[src/rtl/transmissor_relatorio_pkg.sv]
// Shared definitions for the grade-report transmitter: the byte FSM states,
// the field identifiers that tag every packet byte and the packet builder.
package transmissor_relatorio_pkg;

  typedef enum logic [1:0] {
    OCIOSO,
    INICIO,
    DADOS,
    PARADA
  } estado_t;

  localparam logic [3:0] ID_CABECALHO    = 4'hA;
  localparam logic [3:0] ID_TEMPERATURA  = 4'h1;
  localparam logic [3:0] ID_PH           = 4'h2;
  localparam logic [3:0] ID_LUMINOSIDADE = 4'h3;
  localparam logic [3:0] ID_UMIDADE      = 4'h4;
  localparam logic [3:0] ID_MEDIA        = 4'h5;

  localparam int NUM_BYTES = 7;

  // Returns packet byte 'idx' built from a capture word laid out as
  // {tipo_planta, temperatura, pH, luminosidade, umidade, media}.
  // Index 6 (and anything above) is the XOR checksum of bytes 0..5.
  function automatic logic [7:0] byte_pacote(input logic [23:0] cap,
                                             input logic [2:0]  idx);
    logic [7:0] b0, b1, b2, b3, b4, b5;
    logic [7:0] res;
    b0 = {ID_CABECALHO,    cap[23:20]};
    b1 = {ID_TEMPERATURA,  cap[19:16]};
    b2 = {ID_PH,           cap[15:12]};
    b3 = {ID_LUMINOSIDADE, cap[11:8]};
    b4 = {ID_UMIDADE,      cap[7:4]};
    b5 = {ID_MEDIA,        cap[3:0]};
    case (idx)
      3'd0:    res = b0;
      3'd1:    res = b1;
      3'd2:    res = b2;
      3'd3:    res = b3;
      3'd4:    res = b4;
      3'd5:    res = b5;
      default: res = b0 ^ b1 ^ b2 ^ b3 ^ b4 ^ b5;
    endcase
    return res;
  endfunction

endpackage

[src/rtl/transmissor_relatorio_if.sv]
// Bundle of the report transmitter's data/handshake signals.
//   iniciar, tipo_planta, nota_* , media : driven by the producer (master)
//   tx, ocupado, pronto                  : driven by the transmitter (slave)
interface transmissor_relatorio_if;
  logic       iniciar;
  logic [3:0] tipo_planta;
  logic [3:0] nota_temperatura;
  logic [3:0] nota_pH;
  logic [3:0] nota_luminosidade;
  logic [3:0] nota_umidade;
  logic [3:0] media;
  logic       tx;
  logic       ocupado;
  logic       pronto;

  modport master (
    output iniciar, tipo_planta, nota_temperatura, nota_pH,
           nota_luminosidade, nota_umidade, media,
    input  tx, ocupado, pronto
  );

  modport slave (
    input  iniciar, tipo_planta, nota_temperatura, nota_pH,
           nota_luminosidade, nota_umidade, media,
    output tx, ocupado, pronto
  );
endinterface

[src/rtl/transmissor_relatorio_serializador_uart.sv]
// Single-byte 8N1 UART shifter, LSB first.
//   clock, reset (async, active low)
//   i_byte     : byte to send, taken when i_carregar is high while o_livre
//   i_carregar : load request
//   o_tx       : registered serial line, idles high
//   o_livre    : high when a load will be accepted on the next edge (idle,
//                or the final cycle of the stop bit, which chains frames
//                without any idle bit in between)
module serializador_uart
  import transmissor_relatorio_pkg::*;
#(
  parameter int CLKS_PER_BIT = 434
) (
  input  logic       clock,
  input  logic       reset,
  input  logic [7:0] i_byte,
  input  logic       i_carregar,
  output logic       o_tx,
  output logic       o_livre
);

  localparam int BW = (CLKS_PER_BIT > 1) ? $clog2(CLKS_PER_BIT) : 1;
  localparam logic [BW-1:0] BAUD_MAX = BW'(CLKS_PER_BIT - 1);

  estado_t       r_estado;
  logic [BW-1:0] r_baud;
  logic [2:0]    r_bit;
  logic [7:0]    r_dados;
  logic          r_tx;

  logic w_fim_bit;
  assign w_fim_bit = (r_baud == BAUD_MAX);
  assign o_livre   = (r_estado == OCIOSO) || ((r_estado == PARADA) && w_fim_bit);
  assign o_tx      = r_tx;

  always_ff @(posedge clock or negedge reset) begin
    if (!reset) begin
      r_estado <= OCIOSO;
      r_baud   <= '0;
      r_bit    <= '0;
      r_dados  <= '0;
      r_tx     <= 1'b1;
    end else begin
      case (r_estado)
        OCIOSO: begin
          r_tx   <= 1'b1;
          r_baud <= '0;
          r_bit  <= '0;
          if (i_carregar) begin
            r_dados  <= i_byte;
            r_tx     <= 1'b0;
            r_estado <= INICIO;
          end
        end
        INICIO: begin
          if (w_fim_bit) begin
            r_baud   <= '0;
            r_bit    <= '0;
            r_tx     <= r_dados[0];
            r_estado <= DADOS;
          end else begin
            r_baud <= r_baud + 1'b1;
          end
        end
        DADOS: begin
          if (w_fim_bit) begin
            r_baud <= '0;
            if (r_bit == 3'd7) begin
              r_bit    <= '0;
              r_tx     <= 1'b1;
              r_estado <= PARADA;
            end else begin
              // Shift so the next bit to send is always at position 1.
              r_bit   <= r_bit + 1'b1;
              r_dados <= {1'b0, r_dados[7:1]};
              r_tx    <= r_dados[1];
            end
          end else begin
            r_baud <= r_baud + 1'b1;
          end
        end
        PARADA: begin
          if (w_fim_bit) begin
            r_baud <= '0;
            if (i_carregar) begin
              r_dados  <= i_byte;
              r_tx     <= 1'b0;
              r_estado <= INICIO;
            end else begin
              r_estado <= OCIOSO;
            end
          end else begin
            r_baud <= r_baud + 1'b1;
          end
        end
        default: r_estado <= OCIOSO;
      endcase
    end
  end

endmodule

[src/rtl/transmissor_relatorio.sv]
// Grade-report transmitter. On iniciar (while idle) captures the plant type,
// four grades and the average, then sends the 7-byte packet
// A/tipo, 1/temp, 2/pH, 3/lum, 4/umid, 5/media, checksum over one UART line.
//   clock, reset (async, active low)
//   bus (slave) : iniciar + input fields in; tx, ocupado, pronto out
module transmissor_relatorio
  import transmissor_relatorio_pkg::*;
#(
  parameter int CLKS_PER_BIT = 434
) (
  input  logic                 clock,
  input  logic                 reset,
  transmissor_relatorio_if.slave bus
);

  logic [23:0] r_captura;
  logic [2:0]  r_byte;
  logic        r_ocupado;
  logic        r_pronto;

  logic [23:0] w_entrada;
  logic        w_aceitar;
  logic        w_proximo;
  logic        w_fim_pacote;
  logic        w_carregar;
  logic [7:0]  w_byte;
  logic        w_livre;
  logic        w_tx;

  assign w_entrada = {bus.tipo_planta, bus.nota_temperatura, bus.nota_pH,
                      bus.nota_luminosidade, bus.nota_umidade, bus.media};

  assign w_aceitar    = bus.iniciar && !r_ocupado;
  assign w_proximo    = r_ocupado && w_livre && (r_byte != 3'(NUM_BYTES - 1));
  assign w_fim_pacote = r_ocupado && w_livre && (r_byte == 3'(NUM_BYTES - 1));
  assign w_carregar   = w_aceitar || w_proximo;

  // The first byte is loaded on the same edge the inputs are captured, so it
  // comes straight from the inputs; later bytes come from the capture register.
  assign w_byte = w_aceitar ? byte_pacote(w_entrada, 3'd0)
                            : byte_pacote(r_captura, r_byte + 3'd1);

  serializador_uart #(
    .CLKS_PER_BIT(CLKS_PER_BIT)
  ) u_serializador (
    .clock     (clock),
    .reset     (reset),
    .i_byte    (w_byte),
    .i_carregar(w_carregar),
    .o_tx      (w_tx),
    .o_livre   (w_livre)
  );

  always_ff @(posedge clock or negedge reset) begin
    if (!reset) begin
      r_captura <= '0;
      r_byte    <= '0;
      r_ocupado <= 1'b0;
      r_pronto  <= 1'b0;
    end else begin
      r_pronto <= 1'b0;
      if (w_aceitar) begin
        r_captura <= w_entrada;
        r_byte    <= '0;
        r_ocupado <= 1'b1;
      end else if (w_proximo) begin
        r_byte <= r_byte + 3'd1;
      end else if (w_fim_pacote) begin
        r_byte    <= '0;
        r_ocupado <= 1'b0;
        r_pronto  <= 1'b1;
      end
    end
  end

  assign bus.tx      = w_tx;
  assign bus.ocupado = r_ocupado;
  assign bus.pronto  = r_pronto;

endmodule
[src/flat_wrapper.sv]
// flat-port wrapper written by rule: the top's interface ports become plain ports
module transmissor_relatorio_flat import transmissor_relatorio_pkg::*;
#(
  parameter int CLKS_PER_BIT = 434
)
  (clock, reset, bus_iniciar, bus_tipo_planta, bus_nota_temperatura, bus_nota_pH, bus_nota_luminosidade, bus_nota_umidade, bus_media, bus_tx, bus_ocupado, bus_pronto);
  transmissor_relatorio_if bus_i ();
  input  logic clock;
  input  logic reset;
  input wire logic [$bits(bus_i.iniciar)-1:0] bus_iniciar;
  input wire logic [$bits(bus_i.tipo_planta)-1:0] bus_tipo_planta;
  input wire logic [$bits(bus_i.nota_temperatura)-1:0] bus_nota_temperatura;
  input wire logic [$bits(bus_i.nota_pH)-1:0] bus_nota_pH;
  input wire logic [$bits(bus_i.nota_luminosidade)-1:0] bus_nota_luminosidade;
  input wire logic [$bits(bus_i.nota_umidade)-1:0] bus_nota_umidade;
  input wire logic [$bits(bus_i.media)-1:0] bus_media;
  output wire logic [$bits(bus_i.tx)-1:0] bus_tx;
  output wire logic [$bits(bus_i.ocupado)-1:0] bus_ocupado;
  output wire logic [$bits(bus_i.pronto)-1:0] bus_pronto;
  assign bus_i.iniciar = bus_iniciar;
  assign bus_i.tipo_planta = bus_tipo_planta;
  assign bus_i.nota_temperatura = bus_nota_temperatura;
  assign bus_i.nota_pH = bus_nota_pH;
  assign bus_i.nota_luminosidade = bus_nota_luminosidade;
  assign bus_i.nota_umidade = bus_nota_umidade;
  assign bus_i.media = bus_media;
  assign bus_tx = bus_i.tx;
  assign bus_ocupado = bus_i.ocupado;
  assign bus_pronto = bus_i.pronto;
  transmissor_relatorio #(.CLKS_PER_BIT(CLKS_PER_BIT)) u_core (.clock(clock), .reset(reset), .bus(bus_i));
endmodule
[config.mk]
export PLATFORM = ihp-sg13g2
export DESIGN_NAME = transmissor_relatorio_flat
export DESIGN_NICKNAME = d
export VERILOG_FILES = /design/src/rtl/transmissor_relatorio_pkg.sv /design/src/rtl/transmissor_relatorio_if.sv /design/src/rtl/transmissor_relatorio_serializador_uart.sv /design/src/rtl/transmissor_relatorio.sv /design/src/flat_wrapper.sv
export SDC_FILE = /design/constraint.sdc
export NUM_CORES = 1
export LEC_CHECK = 0
export BUFFER_PORTS_ARGS = -buffer_cell sg13g2_buf_1
export CAP_MARGIN = 20
export CORE_UTILIZATION = 40
export DETAILED_ROUTE_END_ITERATION = 8
export PLACE_DENSITY = 0.61
export RECOVER_POWER = 25
export SETUP_SLACK_MARGIN = 0.3
export SLEW_MARGIN = 0
export SYNTH_ARGS = -nofsm -noshare
export SYNTH_HDL_FRONTEND = slang
export SYNTH_SLANG_ARGS = --single-unit
[constraint.sdc]
create_clock -name clock -period 1.55 [get_ports clock]
set_input_delay 0.155 -clock clock [delete_from_list [all_inputs] [get_ports clock]]
set_output_delay 0.155 -clock clock [all_outputs]
set_load 0.1 [all_outputs]
==> results.json <==
{
  "metal2Wirelength_um": 4180,
  "p_leak_uw": 0.447,
  "grt_pass1_vias": 2262,
  "port_buffers": 29,
  "path_depth": 7,
  "setup_slack_ns": 0.355,
  "ff2ff_path_depth": 7,
  "synth-seq-cells": 52,
  "drv_fanout": 0,
  "synth_nets": 312,
  "crit_required_ns": 1.67,
  "hpwl_um": 6520,
  "r2r_start": "u_core.r_byte[2]$_DFFE_PN0P_",
  "netlist_top_cells_area": "dfrbpq_1 (49%), mux2_1 (12%), xnor2_1 (5.9%)",
  "crit_type": "flip-flop to flip-flop",
  "drt-initial-drc-count": 96,
  "vias": 2142,
  "tightest_slew_ns": 0.418,
  "placed_cells": 331,
  "min_path_type": "input pin to flip-flop",
  "clkSinkCount": 52,
  "die_height_um": 149,
  "synth_top_cell_area_share_pct": 49.2,
  "cts_tree": "built",
  "routed_wl_um": 8250,
  "drcViolationCount": 0,
  "htreeDepth": 3,
  "grt-ovfl-total": 0,
  "yosys_warnings": 1,
  "cp.arrival_ns": 1.31,
  "cp-start-kind": "flip-flop",
  "crit_chain": "buf_2, nor2b_2, a22oi_1, nand2_1, a221oi_1, o21ai_1, mux2_2",
  "ant_nets": 0,
  "final_nets": 371,
  "wl_metal3_um": 3900,
  "track_usage_pct": 5.37,
  "grt_max_degree": 9,
  "holdCritStartpoint": "bus_nota_pH[1]",
  "hold_path_depth": 2,
  "slew_viol_final": 0,
  "path_clk_slew_ns": 0.05,
  "taps": 0,
  "dr.pass1.iters": 4,
  "grt_first_pass_wirelength_um": 13400,
  "fin_worst_skew_ns": 0.00737,
  "timing.setup.tns_ns": 0,
  "max_freq_ghz": 0.837,
  "antenna_cells": 0,
  "die-area_mm2": 0.0221,
  "cap_violations": 0,
  "rsz0062_at_grt": "true",
  "ys_types": 32,
  "start_util_pct": 41.7,
  "r2r-end": "u_core.u_serializador.r_dados[0]$_DFFE_PN0P_",
  "maxSlewHeadroom_pct": 83.3,
  "setup-violations-final": 0,
  "slowest_delay_ns": 0.23,
  "clockBufferDepth": 2,
  "synthToLayoutAreaGrowth_pct": 9.57,
  "fin_crit_sh_pct": 77.1,
  "wl_metal4_um": 166,
  "fin_cells": 346,
  "holdPathEnd": "u_core.r_captura[13]$_DFFE_PN0P_",
  "period_needed_ns": 1.20,
  "final_util_pct": 45.7,
  "whs_ns": 0.102,
  "path_buf_inv": 1,
  "crit_fanout": 7,
  "rows": 29,
  "cts_hold_buffers": 0,
  "synth_cells": 285,
  "drive_above_1_share_pct": 10.1,
  "cpLargestDelayFamily": "compound AO/OA/AOI/OAI gates",
  "die_w_um": 149,
  "vias_per_cell": 6.19,
  "antenna_found_initial": 0,
  "clk_latency_ns": 0.24,
  "pre_cts_ws_ns": 0.213,
  "avgSynthCellArea_um2": 18.2,
  "p_per_area_mw_per_mm2": 433,
  "ir_worst_vdd_uv": 5180,
  "synth_area_leader_cell": "dfrbpq_1",
  "r2r_slack_ns": 0.35,
  "ys_seq_area_share_pct": 49.2,
  "cts_root_buf": "buf_4",
  "hold_viol_final": 0,
  "wl_per_cell_um": 23.8,
  "crit_slowest_cell": "dfrbpq_2",
  "syn_area_mm2": 0.00517,
  "numCtsBuffers": 9,
  "ios": 30,
  "coreArea_mm2": 0.0124,
  "gp_routability_congestion": 0.491,
  "status": "complete, no violations",
  "cp-end-kind": "flip-flop"
}
## logic make-up (layout without fill, tap and decap cells)
logic type             after synthesis  in the layout  share of synthesized area [%]
AND/OR/NAND/NOR                     89             89                           14.9
AO/OA/AOI/OAI                       56             56                           11.0
flip-flops                          52             52                           49.2
multiplexers                        34             34                           12.0
XOR/XNOR                            29             29                           8.14
buffers and inverters               25             86                           4.73
## cell type report
class / instances / area [um2]
fill: 746 / 6750
inverter: 11 / 61.7
sequential: 52 / 2560
timing repair buffer: 62 / 501
multi-input combinational: 208 / 2400
clock buffer: 9 / 131
clock inverter: 4 / 21.8
## timing repair
item	4_1_cts	5_1_grt
endpoints found under the setup margin	8	16
gates resized for setup	5	14
pin swaps	1	4
setup buffers	1	1
## cell usage after synthesis
cell type	count
a21o_1	2
a21oi_1	11
a221oi_1	6
a22oi_1	12
and2_1	7
and3_1	1
and4_1	1
buf_1	3
buf_2	6
buf_4	1
buf_8	4
dfrbpq_1	52
inv_1	11
mux2_1	33
mux2_2	1
nand2_1	18
nand2_2	1
nand2b_1	6
nand3_1	8
nand3b_1	2
nand4_1	6
nor2_1	28
nor2_2	1
nor2b_1	3
nor2b_2	1
nor3_1	3
nor3_2	1
o21ai_1	25
or2_2	1
or4_1	1
xnor2_1	21
xor2_1	8
## metal layers
layer   up-vias  share of wire [%]  track usage, %
Metal5        -                  0               0
Metal4        0                2.0               0
Metal3       28                 47            9.22
Metal2      957                 51            12.6
Metal1     1157                  -               -
## power by group
part / total, uW / internal [uW] / switching [uW]
logic: 114 / 62.7 / 51.6
registers: 1840 / 1820 / 20.7
clock network: 504 / 222 / 281
## registers in the layout, indices dropped and copies added (netlist names)
register                        count
u_core.bus.pronto                   1
u_core.r_byte                       3
u_core.r_captura                   24
u_core.u_serializador.o_tx          1
u_core.bus.ocupado                  1
u_core.u_serializador.r_bit         3
u_core.u_serializador.r_dados       8
u_core.u_serializador.r_baud        9
u_core.u_serializador.r_estado      2
## how the worst max path moves through the flow
stage | from | endpoint | slack [ns]
detailed placement | u_core.u_serializador.r_baud[0]$_DFF_PN0_ | u_core.u_serializador.r_dados[4]$_DFFE_PN0P_ | 0.21
global placement | u_core.u_serializador.r_baud[0]$_DFF_PN0_ | u_core.u_serializador.r_dados[4]$_DFFE_PN0P_ | 0.25
floorplan | u_core.u_serializador.r_baud[0]$_DFF_PN0_ | u_core.u_serializador.r_dados[1]$_DFFE_PN0P_ | 0.37
finish | u_core.r_byte[2]$_DFFE_PN0P_ | u_core.u_serializador.r_dados[0]$_DFFE_PN0P_ | 0.35
CTS | u_core.u_serializador.r_baud[0]$_DFF_PN0_ | u_core.u_serializador.r_dados[4]$_DFFE_PN0P_ | 0.29
global route | u_core.u_serializador.r_baud[2]$_DFF_PN0_ | u_core.u_serializador.r_dados[4]$_DFFE_PN0P_ | 0.29
## placed cells by master, fill, tap and decap left out, types with 8 or more instances in the layout
| master | netlist | final |
|---|---|---|
| a21oi_1 | 11 | 10 |
| a22oi_1 | 12 | 12 |
| buf_1 | 3 | 53 |
| buf_4 | 1 | 10 |
| dfrbpq_1 | 52 | 46 |
| inv_1 | 11 | 14 |
| mux2_1 | 33 | 33 |
| nand2_1 | 18 | 18 |
| nand3_1 | 8 | 8 |
| nor2_1 | 28 | 28 |
| o21ai_1 | 25 | 25 |
| xnor2_1 | 21 | 21 |
| xor2_1 | 8 | 8 |
## metrics by stage
step | power, uW | area (um2)
5_1_grt | 2540 | 5670
2_1_floorplan | 1920 | 5180
3_5_place_dp | 1980 | 5450
6_report | 2460 | 5670
3_3_place_gp | 1980 | 5450
4_1_cts | 2480 | 5630
Note: power is estimated with default switching activity, not from simulation.
